<file path="config.mk">
export PLATFORM = asap7
export DESIGN_NAME = uart_rx_baud
export DESIGN_NICKNAME = d
export VERILOG_FILES = /design/src/rtl/uart_rx_baud.sv
export SDC_FILE = /design/constraint.sdc
export NUM_CORES = 1
export LEC_CHECK = 0
export ABC_AREA = 1
export BUFFER_PORTS_ARGS = -buffer_cell BUFx2_ASAP7_75t_R
export CORE_MARGIN = 1
export CORE_UTILIZATION = 60
export CORNER = WC
export DETAILED_ROUTE_END_ITERATION = 12
export HOLD_SLACK_MARGIN = 2.0
export PLACE_DENSITY = 0.77
export SKIP_CTS_REPAIR_TIMING = 1
export SYNTH_ARGS = -nofsm -noshare
export SYNTH_HDL_FRONTEND = slang
export SYNTH_SLANG_ARGS = --single-unit
</file>
<file path="constraint.sdc">
# times in ps, capacitances in fF
create_clock -name clk -period 530 [get_ports clk]
set_clock_uncertainty 10 [all_clocks]
set_input_delay 159 -clock clk [delete_from_list [all_inputs] [get_ports clk]]
set_output_delay 159 -clock clk [all_outputs]
set_load 2 [all_outputs]
</file>
<file path="src/rtl/uart_rx_baud.sv">
// 16x oversampling 8N1 UART receiver with integrated baud tick generator.
// Ports: clk, reset (sync, active-high), rx in; tick, rx_done_tick, dout out.
// Optional glitch rejection of short start bits: define UART_RX_START_CHECK_EN.
module uart_rx_baud #(
  parameter int N_BITS  = 8,
  parameter int N_COUNT = 163,
  parameter int SB_TICK = 16
) (
  input  logic              clk,
  input  logic              reset,
  input  logic              rx,
  output logic              tick,
  output logic              rx_done_tick,
  output logic [N_BITS-1:0] dout
);

  localparam int CW = $clog2(N_COUNT);
  localparam int NW = (N_BITS > 1) ? $clog2(N_BITS) : 1;

  localparam logic [CW-1:0] C_LAST  = CW'(N_COUNT - 1);
  localparam logic [NW-1:0] N_LAST  = NW'(N_BITS - 1);
  localparam logic [3:0]    SB_LAST = 4'(SB_TICK - 1);
  localparam logic [3:0]    S_MID   = 4'd7;
  localparam logic [3:0]    S_END   = 4'd15;

  typedef enum logic [1:0] {
    IDLE,
    START,
    DATA,
    STOP
  } state_t;

  logic [CW-1:0] count_q;

  always_ff @(posedge clk) begin
    if (reset)     count_q <= '0;
    else if (tick) count_q <= '0;
    else           count_q <= count_q + 1'b1;
  end

  assign tick = (count_q == C_LAST);

  state_t            state_q, state_d;
  logic [3:0]        s_q, s_d;
  logic [NW-1:0]     n_q, n_d;
  logic [N_BITS-1:0] b_q, b_d;
  logic [N_BITS-1:0] dout_q, dout_d;
  logic              done_q, done_d;

  always_ff @(posedge clk) begin
    if (reset) begin
      state_q <= IDLE;
      s_q     <= '0;
      n_q     <= '0;
      b_q     <= '0;
      dout_q  <= '0;
      done_q  <= 1'b0;
    end else begin
      state_q <= state_d;
      s_q     <= s_d;
      n_q     <= n_d;
      b_q     <= b_d;
      dout_q  <= dout_d;
      done_q  <= done_d;
    end
  end

  always_comb begin
    state_d = state_q;
    s_d     = s_q;
    n_d     = n_q;
    b_d     = b_q;
    dout_d  = dout_q;
    done_d  = 1'b0;
    unique case (state_q)
      IDLE: begin
        if (!rx) begin
          state_d = START;
          s_d     = '0;
        end
      end
      START: begin
        if (tick) begin
          if (s_q == S_MID) begin
`ifdef UART_RX_START_CHECK_EN
            // Line back high at mid start bit: noise, not a frame.
            if (rx) begin
              state_d = IDLE;
              s_d     = '0;
            end else begin
              state_d = DATA;
              s_d     = '0;
              n_d     = '0;
            end
`else
            state_d = DATA;
            s_d     = '0;
            n_d     = '0;
`endif
          end else begin
            s_d = s_q + 1'b1;
          end
        end
      end
      DATA: begin
        if (tick) begin
          if (s_q == S_END) begin
            s_d = '0;
            b_d = {rx, b_q[N_BITS-1:1]};
            if (n_q == N_LAST) state_d = STOP;
            else               n_d     = n_q + 1'b1;
          end else begin
            s_d = s_q + 1'b1;
          end
        end
      end
      STOP: begin
        if (tick) begin
          if (s_q == SB_LAST) begin
            state_d = IDLE;
            dout_d  = b_q;
            done_d  = 1'b1;
          end else begin
            s_d = s_q + 1'b1;
          end
        end
      end
    endcase
  end

  assign rx_done_tick = done_q;
  assign dout         = dout_q;

endmodule

</file>
=== Yosys cells after proc, flatten, opt, wreduce, memory -nomap -nowiden ===
Index checks and enable logic that the tools add are counted.

* Flip-flop bits (word level): 34
* Latch bits: 0
* Bits in writable memories: 0
* ROM bits: 0
* Output and inout bits: 10
* Logic and storage cells: 62
* Memories kept: 0

* Add/sub/neg operators: 3
* $mul: 0
* Div/mod/pow operators: 0
* Magnitude comparators: 0
* Equal/unequal tests: 17
* Shifts and indexed selects: 0
* Muxes and demuxes: 24
* Bitwise operators: 2
* Reductions and logical operators: 9

{| class="wikitable"
|+ Operator list
! cell !! number
|-
| $mux W4 || 7
|-
| $ne A2 B2 Y1 const B || 10
|-
| $mux W2 || 8
|-
| $pmux W4 S4 || 1
|-
| $mux W3 || 5
|-
| $add A8 B1 Y8 const B || 1
|-
| $eq A8 B8 Y1 const B || 1
|-
| $pmux W2 S4 || 1
|-
| $reduce_and A8 Y1 || 1
|-
| $pmux W3 S2 || 1
|-
| $reduce_and A3 Y1 || 2
|-
| $reduce_and A6 Y1 || 1
|-
| $reduce_and A5 Y1 || 1
|-
| $add A4 B1 Y4 const B || 1
|-
| $eq A2 B2 Y1 const B || 2
|-
| $eq A4 B3 Y1 const B || 1
|-
| $eq A4 B4 Y1 const B || 1
|-
| $add A3 B1 Y3 const B || 1
|-
| $eq A3 B3 Y1 const B || 1
|-
| $reduce_or A3 Y1 || 1
|-
| $eq A2 B1 Y1 const B || 1
|-
| $logic_not A2 Y1 || 1
|-
| $not A1 Y1 || 2
|-
| $reduce_bool A2 Y1 || 1
|-
| other kinds (2) || 2
|}

=== Longest topological paths before layout ===
Gate-level depths: netlist of the first run.

* Depth in word-level cells: 5
* Gate-level depth with buffers: 8
* Gate-level depth less buffers: 8

=== Least setup slack after synthesis of the first run ===
OpenSTA, ideal clock, no wires.

* Path kind: reg2reg
* Start: reg count_q[0]
* End: reg dout_q[7], in the netlist dout[7]
* Library setup time: 28.2 ps
* Arrival time: 350.1 ps
* Data required time: 491.8 ps
* Setup slack: 141.6 ps
* Stages on the path, launching flop included: 9
* Period minus slack after synthesis: 388.4 ps
* Path through: DFFHQNx1 > INVx4 > NOR2x2 > NAND2x2 > NOR2x2 > NAND2x2 > BUFx12f > AOI21x1 > OA21x2

* Cells in the longest elaborated chain, start to end: 2

{| class="wikitable"
|+ RTL lines
! element !! RTL line !! source
|-
| start, declared || 33 || <nowiki>logic [CW-1:0] count_q;</nowiki>
|-
| start signal, assigned || 38 || <nowiki>else count_q <= count_q + 1'b1;</nowiki>
|-
| $eq A8 B8 Y1 || 41 || <nowiki>assign tick = (count_q == C_LAST);</nowiki>
|-
| named net tick || 12 || <nowiki>output logic tick,</nowiki>
|-
| $reduce_and A3 Y1 (no source line) || n/a ||
|-
| end signal, assigned || 63 || <nowiki>dout_q <= dout_d;</nowiki>
|-
| end, declared || 47 || <nowiki>logic [N_BITS-1:0] dout_q, dout_d;</nowiki>
|}

The timed path passes the listed nets, and every way through them passes these cells.
A chain may end at the register's enable or synchronous reset.

=== Final worst setup path of the first run ===
* Start: reg count_q[2]
* End: out tick

* Cells in the longest elaborated chain, start to end: 1

{| class="wikitable"
|+ RTL lines
! element !! RTL line
|-
| $eq A8 B8 Y1 || 41
|-
| end, declared || 12
|}

Every way passes these cells.

==> results.md, run 1 <==
* Final ANT Viol Nets at 0
* Per-cell routed wire length at 1.32 um
* Crit path max-delay family: simple AND/OR/NAND/NOR gates
* WP buf/inv at 1
* Min cycle time layout at 513 ps
* Die ar. at 80.9 um2
* Power consumption at 171 uW
* CP Data Arrival Time at 344 ps
* Num CTS Buffers at 5
* CP Capture Type: primary output
* Syn Nets at 232
* WP data required at 361 ps
* Unrepaired setup endpoints after global routing: false
* Final GP Congestion at 0.492
* CP Cell Sequence: AND2x2, NAND2x2, NOR2x2, BUFx2
* Sequential area share after synthesis at 0.337
* I/O Buffers at 12
* Cell at the slowest stage of the critical path: DFFHQNx1
* Fmax at roughly 2000 MHz
* Placed cells at around 290
* Synthesis-to-finish area growth at 8.78%
* Layout Nets at 252
* R2r worst-path depth at 5
* Final hold vios at 0
* Fin cells at 300
* CTS clk-pin slew, worst paths at around 53 ps
* Share of layout cells above drive strength 1 at 0.216
* Pwr per Cell Area at 5360 nW/um2
* Worst hold stages at 1
* Number of warnings issued by yosys at 1
* Setup ws final at 17.3 ps
* Maximum vdd drop at about 1.9 mV
* Vias in the first global route at between 1,500 and 2,000
* H-tree depth at 2
* CP max stage delay at 108 ps
* Critical path depth at 4
* Hold slack at about 67 ps
* Setup Crit Path Kind: flop to primary output
* Die width at between 8 and 9 um
* Total gr overflow at 0
* Routed wire length at between 300 and 400 um
* Register bit count reported by yosys at 34
* Fin area at 32.0 um2
* DR vias/cell at 5.85
* Setup TNS at 0 ps
* Synth top area share at 0.337
* Bufs on Longest Clock Path at 2
* Final number of max-transition violations at 0
* Max_cap viols at 0
* Measured slew at the worst slew-check pin at about 140 ps
* Syn Inst Count at 229
* First-pass GRT wire length at 682 um
* Final core utilization at 0.680
* Crit-path max FO at 7
* CTS tree: built
* Critical Path Start Type: flop
* Filler cells at 286
* Clock Latency Late Sink at slightly below 80 ps
* Final setup fails at 0
* # DRC at 0
* I/O Pins at 13
* Status: finished clean
* Placed cell areas at 30.3 um2
* Root Buffer: BUFx2
* Final period util at 0.967
* CTS sink cnt at 34
* Via Count at 1,754
* Unique masters post-synth at 23
* Initial DRC count at 13
* Slew headroom at 0.570
* Die H at 9.00 um
* CORE AREA at 47.0 um2
* Pre-CTS WS at 92.3 ps
* Final HPWL DP at approximately 300 um
* Cell area after synthesis at 29.4 um2
* Synth area leaders: DFFHQNx1, AOI21x1, OAI21x1, NAND2x1, NOR2x1
* Total GRT Usage at 0.0666
* Antenna Cells at 0
* Rows at 25
* Mean Syn Cell Area at 0.128 um2
* Leakage at between 300 and 400 nW
* Largest net degree at the start of global routing at 18
* Initial core utilization at 0.625
* Largest area contributor in the netlist: DFFHQNx1
* Hold WC Path Type: flop to flop
* DRT Pass-1 Iters at 2
cell type report:
cell class,count,area (um2),share of cell area
Inverter,38,1.74,0.0543
Timing Repair Buffer,20,1.46,0.0456
Multi-Input combinational cell,150,16.3,0.509
Sequential cell,34,9.91,0.310
Clock buffer,8,1.12,0.0351
Tap cell,50,1.46,0.0456
kinds of logic after synthesis:
| logic type | synth area share |
|---|---|
| flip-flops | 0.337 |
| AND/OR/NAND/NOR | 0.294 |
| XOR/XNOR | 0.00546 |
| buffers and inverters | 0.109 |
| AO/OA/AOI/OAI | 0.254 |
worst reg2reg max path, delay by kind of cell (launching register included):
| family | cells | stage delay (ps) |
|---|---|---|
| compound gates | 2 | 61 |
| simple gates | 2 | 150 |
| flops | 1 | 134 |
| buf+inv | 1 | 59 |
synthesized netlist by cell type, drive strengths merged:
library cell,count
AO21,3
NOR2,29
INV,38
NAND2,30
DFFHQN,34
OR3,1
OA21,10
BUF,7
AOI21,31
XNOR2,1
AND2,3
NAND3,10
OAI21,22
AND3,10
power breakdown:
| group | leakage, nW | internal (mW) | switching [mW] | total (mW) |
|---|---|---|---|---|
| Sequential | 86.2 | 0.0628 | 0.00515 | 0.0680 |
| Clock | 20.7 | 0.0311 | 0.0209 | 0.0521 |
| Combinational | 287 | 0.0145 | 0.0364 | 0.0512 |
placed cells by master, fill, tap and decap left out, types with 2 or more instances in the layout:
cell | netlist | final
INVx2 | 2 | 2
NAND2x2 | 4 | 4
NAND3x1 | 9 | 9
OA21x2 | 10 | 10
NAND2x1 | 26 | 26
NOR2x2 | 4 | 4
BUFx2 | 0 | 25
AND2x2 | 2 | 2
NOR2x1 | 25 | 25
AOI21x1 | 31 | 31
OAI21x1 | 22 | 22
AO21x1 | 3 | 3
AND3x1 | 10 | 10
INVx1 | 35 | 35
DFFHQNx1 | 34 | 34
path summary, 6_finish.rpt:
kind / from / slack (ps) / endpoint
max: count_q[2] / 17 / tick
min: b_q[1] / 67 / b_q[1]
max reg2reg: state_q[0] / 94 / b_q[4]
min reg2reg: b_q[1] / 67 / b_q[1]
state kept, by name (all words and copies together), names as in the netlist:
signal and cells:
state_q 2, rx_done_tick 1, count_q 8, dout 8
b_q 8, s_q 4, n_q 3
metal layers:
metal	GRT usage	vias to the layer above	wire length [um]
M4	0.0257	12	26
M2	0.157	918	178
M1	-	768	-
M6	0	0	0
M5	0.0165	0	6
M7	0	-	0
M3	0.125	56	184
No activity file was read; power rests on OpenSTA's default activity.
==> inputs of run 2 (changes only) <==
--- a/config.mk
+++ b/config.mk
@@ -7,3 +7,2 @@
 export LEC_CHECK = 0
-export ABC_AREA = 1
 export BUFFER_PORTS_ARGS = -buffer_cell BUFx2_ASAP7_75t_R
--- a/constraint.sdc
+++ b/constraint.sdc
@@ -5,2 +5,2 @@
 set_output_delay 159 -clock clk [all_outputs]
-set_load 2 [all_outputs]
+set_load 0.5 [all_outputs]
==> run 2 against run 1 <==
Compared with the run above: wire length is 13% lower; synthesized cell count fell by 15%; non-clock buffer count up 5; synthesized area is 14% lower; worst setup slack lost 0.25 ps; sequential cell count did not move; critical path type unchanged.
==> results.md, run 2 <==
* Status: finished clean
* Placed cells at 232
* FFs w/ async S/R, synth at 0
* Maximum vdd drop at 1.49 mV
* Num CTS Buffers at 5
* Initial DRC count at 23
* Post-synthesis compound-gate area fraction at 0.155
* CORE AREA at 39.9 um2
* Cell at the slowest stage of the critical path: DFFHQNx1
* DR vias/cell at 6.15
* Synthesis-to-finish area growth at 3.12%
* Final HPWL DP at 247 um
* DRT Pass-1 Iters at 3
* Cell area after synthesis at 25.2 um2
* WP data required at between 300 and 400 ps
* Slew headroom at 0.382
* Antenna Cells at 0
* Post-synth top cells: DFFHQNx1, INVx1, NAND2x1, OA211x2, BUFx6f
* Final period util at 0.968
* Syn Inst Count at 195
* Reg-to-Reg Start: count_q[2]
* Final GP Congestion at 0.514
* CP Capture Type: primary output
* Per-cell routed wire length at 1.39 um
* Via Count at 1,526
* CP Cell Sequence: NAND2x1, OR5x1, INVx1, BUFx3
* Hold WC Path Type: input port to flop
* First-pass GRT wire length at 581 um
* Die width at roughly 8.5 um
* Final core utilization at 0.652
* Unique masters post-synth at 29
* Reg-to-reg setup timing slack at ~38 ps
* Vias in the first global route at 1,361
* Reg2reg end: b_q[0]
* Min cycle time layout at 513 ps
* Routed wire length at 344 um
* Mean Syn Cell Area at 0.129 um2
* Leakage at ~340 nW
* Fin cells at 248
* Synth top area share at 0.393
* Crit-path max FO at 5
* Measured slew at the worst slew-check pin at 198 ps
* Most common cell in the netlist: DFFHQNx1
* Fmax at 1950 MHz
* XOR/XNOR share of the synthesized area at 0.0254
* Initial core utilization at 0.632
* I/O Pins at 13
* Max_cap viols at 0
* Sequential area share after synthesis at 0.393
* Layout Nets at between 200 and 250
* Bufs on Longest Clock Path at 2
* Number of warnings issued by yosys at 1
* Commonest non-fill, non-tap cell in the layout: DFFHQNx1
* Final number of max-transition violations at 0
* Worst setup endpoint: tick
* Clock Latency Late Sink at between 70 and 80 ps
* Final hold vios at 0
* R2r worst-path depth at 6
* Hold slack at 84.0 ps
* # DRC at 0
* Rows at 23
* Share of layout cells above drive strength 1 at 0.366
* Syn Nets at 198
* Pwr per Cell Area at 3750 nW/um2
* Simple-Gate Fraction of Synth Area at 0.260
* Largest net degree at the start of global routing at 18
* Setup Crit Path Kind: flop to primary output
* Total gr overflow at 0
* CTS clk-pin slew, worst paths at 51 ps
* Critical Path Start Type: flop
* Most used DFF post-synth: DFFHQNx1
* Register bit count reported by yosys at 34
* Most frequent cells in the layout: DFFHQNx1, INVx1, BUFx2
* Largest area contributor in the netlist: DFFHQNx1
* Die ar. at 72.0 um2
* Die H at 8.48 um
* H-tree depth at 2
* CTS sink cnt at 34
* I/O Buffers at 12
* CP max stage delay at 101 ps
* Final ANT Viol Nets at 0
* Synth area leaders: DFFHQNx1, OA211x2, NAND2x1, BUFx6f, INVx1
* Setup TNS at 0 ps
* CTS tree: built
* CP Data Arrival Time at 344 ps
* Largest family of logic cells by synthesized area: simple AND/OR/NAND/NOR gates
* Post-synthesis adder-cell area fraction at 0
* Critical Path Source: count_q[2]
* Final setup fails at 0
* Worst hold stages at 2
* Root Buffer: BUFx2
* Total GRT Usage at 0.0645
run 2: metal layers:
metal	wire [um]	GRT usage	vias to the layer above
M3	172	0.124	51
M5	9	0.0231	0
M7	0	0	-
M6	0	0	0
M4	18	0.0268	13
M2	144	0.142	818
M1	-	-	644
run 2: worst min-delay path by stage:
| stage | startpoint | endpoint | slack [ps] |
|---|---|---|---|
| 2_1_floorplan | s_q[2] | s_q[2] | 88 |
| 3_3_place_gp | s_q[2] | s_q[2] | 91 |
| 3_5_place_dp | s_q[2] | s_q[2] | 92 |
| 4_1_cts | reset | s_q[0] | 83 |
| 5_1_grt | reset | s_q[0] | 77 |
| 6_report | reset | s_q[0] | 84 |
run 2: cells by family (layout without fill, tap and decap cells):
| logic type | after synthesis | in the layout |
|---|---|---|
| AND/OR/NAND/NOR | 71 | 71 |
| flip-flops | 34 | 34 |
| AO/OA/AOI/OAI | 33 | 33 |
| XOR/XNOR | 4 | 4 |
| buffers and inverters | 53 | 60 |
run 2: power breakdown:
part	leakage [nW]	internal, mW	switching, mW
combinational	244	0.00292	0.00347
sequential	86.2	0.0601	0.000657
clock	7.66	0.0109	0.0193
run 2: stage by stage:
stage / power [mW] / setup WS (ps) / area [um2]
2_1_floorplan: 0.0688 / 66.9 / 25.2
3_3_place_gp: 0.0697 / 61.3 / 24.8
3_5_place_dp: 0.0698 / 48.4 / 24.8
4_1_cts: 0.0978 / -18.4 / 25.3
5_1_grt: 0.100 / -2.40 / 26.0
6_report: 0.0976 / 17.1 / 26.0
run 2: critical path: cells and delay by family (launching register included):
family	cells	cell delay [ps]
buffers and inverters	2	59
flip-flops	1	101
AND/OR/NAND/NOR	2	109
run 2: cell type report:
| type | count | area, um2 |
|---|---|---|
| Sequential cell | 34 | 9.91 |
| Fill cell | 197 | 13.9 |
| Clock inverter | 1 | 0.0729 |
| Tap cell | 46 | 1.34 |
| Clock buffer | 6 | 0.481 |
| Timing Repair Buffer | 25 | 1.85 |
| Multi-Input combinational cell | 108 | 11.1 |
| Inverter | 28 | 1.22 |
==> inputs of run 3 (changes only) <==
==> constraint.sdc (replaced) <==
# times in ps, capacitances in fF
create_clock -name clk -period 530 [get_ports clk]
set_clock_uncertainty 10 [all_clocks]
set_input_delay 79.5 -clock clk [delete_from_list [all_inputs] [get_ports clk]]
set_output_delay 79.5 -clock clk [all_outputs]
set_load 0.5 [all_outputs]
==> run 3 against run 2 <==
Compared with the run above: via count down 3.1%; first-iteration DRC count up 48%; global-route usage down 0.20 points; sequential cell count unchanged; die area unchanged; clock-buffer cell count up 2; cell count down 3.6%; combinational power down 9.5%; critical path depth up 1; non-clock buffer count down 10; cell area down 2.3%; critical endpoint unchanged; highest routed layer unchanged.
==> results.md, run 3 (synthesized netlist as in run 2, its figures left out) <==
* Status: finished clean
* Min cycle time layout at 500 ps
* DR vias/cell at 6.19
* First-pass GRT wire length at about 560 um
* Clock network power share at 0.343
* Final setup fails at 0
* Commonest non-fill, non-tap cell in the layout: DFFHQNx1
* Die ar. at 72.0 um2
* Most frequent cells in the layout: DFFHQNx1, INVx1, NAND2x1
* Total gr overflow at 0
* Unrepaired setup endpoints after global routing: false
* Antenna Cells at 0
* CP Capture Type: primary output
* Vias in the first global route at 1,414
* Share of power burned in combinational logic at 0.059
* Root Buffer: BUFx2
* Net switching power at about 23 uW
* Critical Path Start Type: flop
* M2 WL at 135 um
* Setup TNS at 0 ps
* Die H at about 8.5 um
* Maximum vdd drop at 1.33 mV
* Die width at between 8 and 9 um
* Fmax at 2000 MHz
* I/O Pins at 13
* Bufs on Longest Clock Path at 2
* Pwr per Cell Area at 4020 nW/um2
* Measured slew at the worst slew-check pin at 201 ps
* Hold WC Path Type: input port to flop
* Routed wire length at 333 um
* M3 WL at 163 um
* CORE AREA at 39.9 um2
* Via Count at 1,479
* CP Data Arrival Time at 410 ps
* Leakage at 324 nW
* I/O Buffers at 12
* H-tree depth at 2
* Fin cells at 239
* Synthesis-to-finish area growth at 0.753%
* Rows at 23
* WP data required at around 440 ps
* M4 wire len at 20 um
* Crit-path max FO at 10
* Share of layout cells above drive strength 1 at 0.337
* Max_cap viols at 0
* Layout Nets at 195
* Initial core utilization at 0.632
* Placed cells at 230
* Initial DRC count at 34
* DRT Pass-1 Iters at 2
* Reg-to-reg setup timing slack at 65 ps
* Switching share of power at 0.230
* Total GRT Usage at 0.0625
* Final ANT Viol Nets at 0
* Slew headroom at 0.372
* Clock Latency Late Sink at 77 ps
* # DRC at 0
* Final hold vios at 0
* Num CTS Buffers at 5
* Setup Crit Path Kind: flop to primary output
* Flop pwr share at 0.598
* Final HPWL DP at between 200 and 250 um
* Largest net degree at the start of global routing at 20
* Final period util at 0.943
* CTS sink cnt at 34
* Final GP Congestion at 0.527
* CTS clk-pin slew, worst paths at 50 ps
* Final number of max-transition violations at 0
* Per-cell routed wire length at around 1.4 um
* CTS tree: built
* Int Power at 78.3 uW
[run 3: cell types whose count changed in the layout (fill, tap and decap cells not counted), sizes merged]
cell	delta
BUF	-8
INV	-1
[run 3: power by group through the flow]
stage	Combinational (mW)	Sequential, mW	Clock, mW
2_1_floorplan	0.00511	0.0637	0
3_3_place_gp	0.00553	0.0638	0
3_5_place_dp	0.00557	0.0639	0
4_1_cts	0.00559	0.0613	0.0352
5_1_grt	0.00624	0.0611	0.0371
6_report	0.00600	0.0611	0.0350
[run 3: worst paths after layout]
kind | startpoint | endpoint | cells after the start
setup / recovery | count_q[0] | tick | 5
hold / removal | reset | s_q[0] | 2
setup reg to reg | count_q[0] | b_q[4] | 5
hold reg to reg | s_q[2] | s_q[2] | 2
[run 3: per-stage QoR]
step / hold WS [ps] / instance area (um2) / util / total power, mW / setup slack (ps)
floorplan: 64.6 / 25.2 / - / 0.0688 / 66.9
global placement: 91.0 / 24.6 / 0.617 / 0.0693 / 63.7
detailed placement: 92.1 / 24.6 / 0.617 / 0.0694 / 53.8
CTS: 4.93 / 25.3 / 0.635 / 0.102 / 11.4
global route: 2.16 / 25.4 / 0.637 / 0.104 / 8.75
finish: 5.48 / 25.4 / 0.637 / 0.102 / 30.2
[run 3: critical path, cell delays in order, from the launching register on]
cell and delay, ps:
DFFHQNx1 118, NAND2x1 21, OR5x1 79, BUFx2 56, INVx1 27, BUFx2 31
[run 3: final cells by class]
| class | count | area [um2] |
|---|---|---|
| clock buffers | 8 | 0.714 |
| fillers | 211 | 14.5 |
| inverters | 28 | 1.22 |
| multi-input cells | 108 | 11.1 |
| flip-flops and latches | 34 | 9.91 |
| well taps | 46 | 1.34 |
| repair buffers | 15 | 1.09 |
[run 3: routing by layer]
metal,vias up,part of all wire,GRT usage
M3,44,0.49,0.126
M7,-,0,0
M2,794,0.41,0.126
M1,625,-,-
M4,16,0.060,0.0280
M6,0,0,0
M5,0,0.039,0.0263
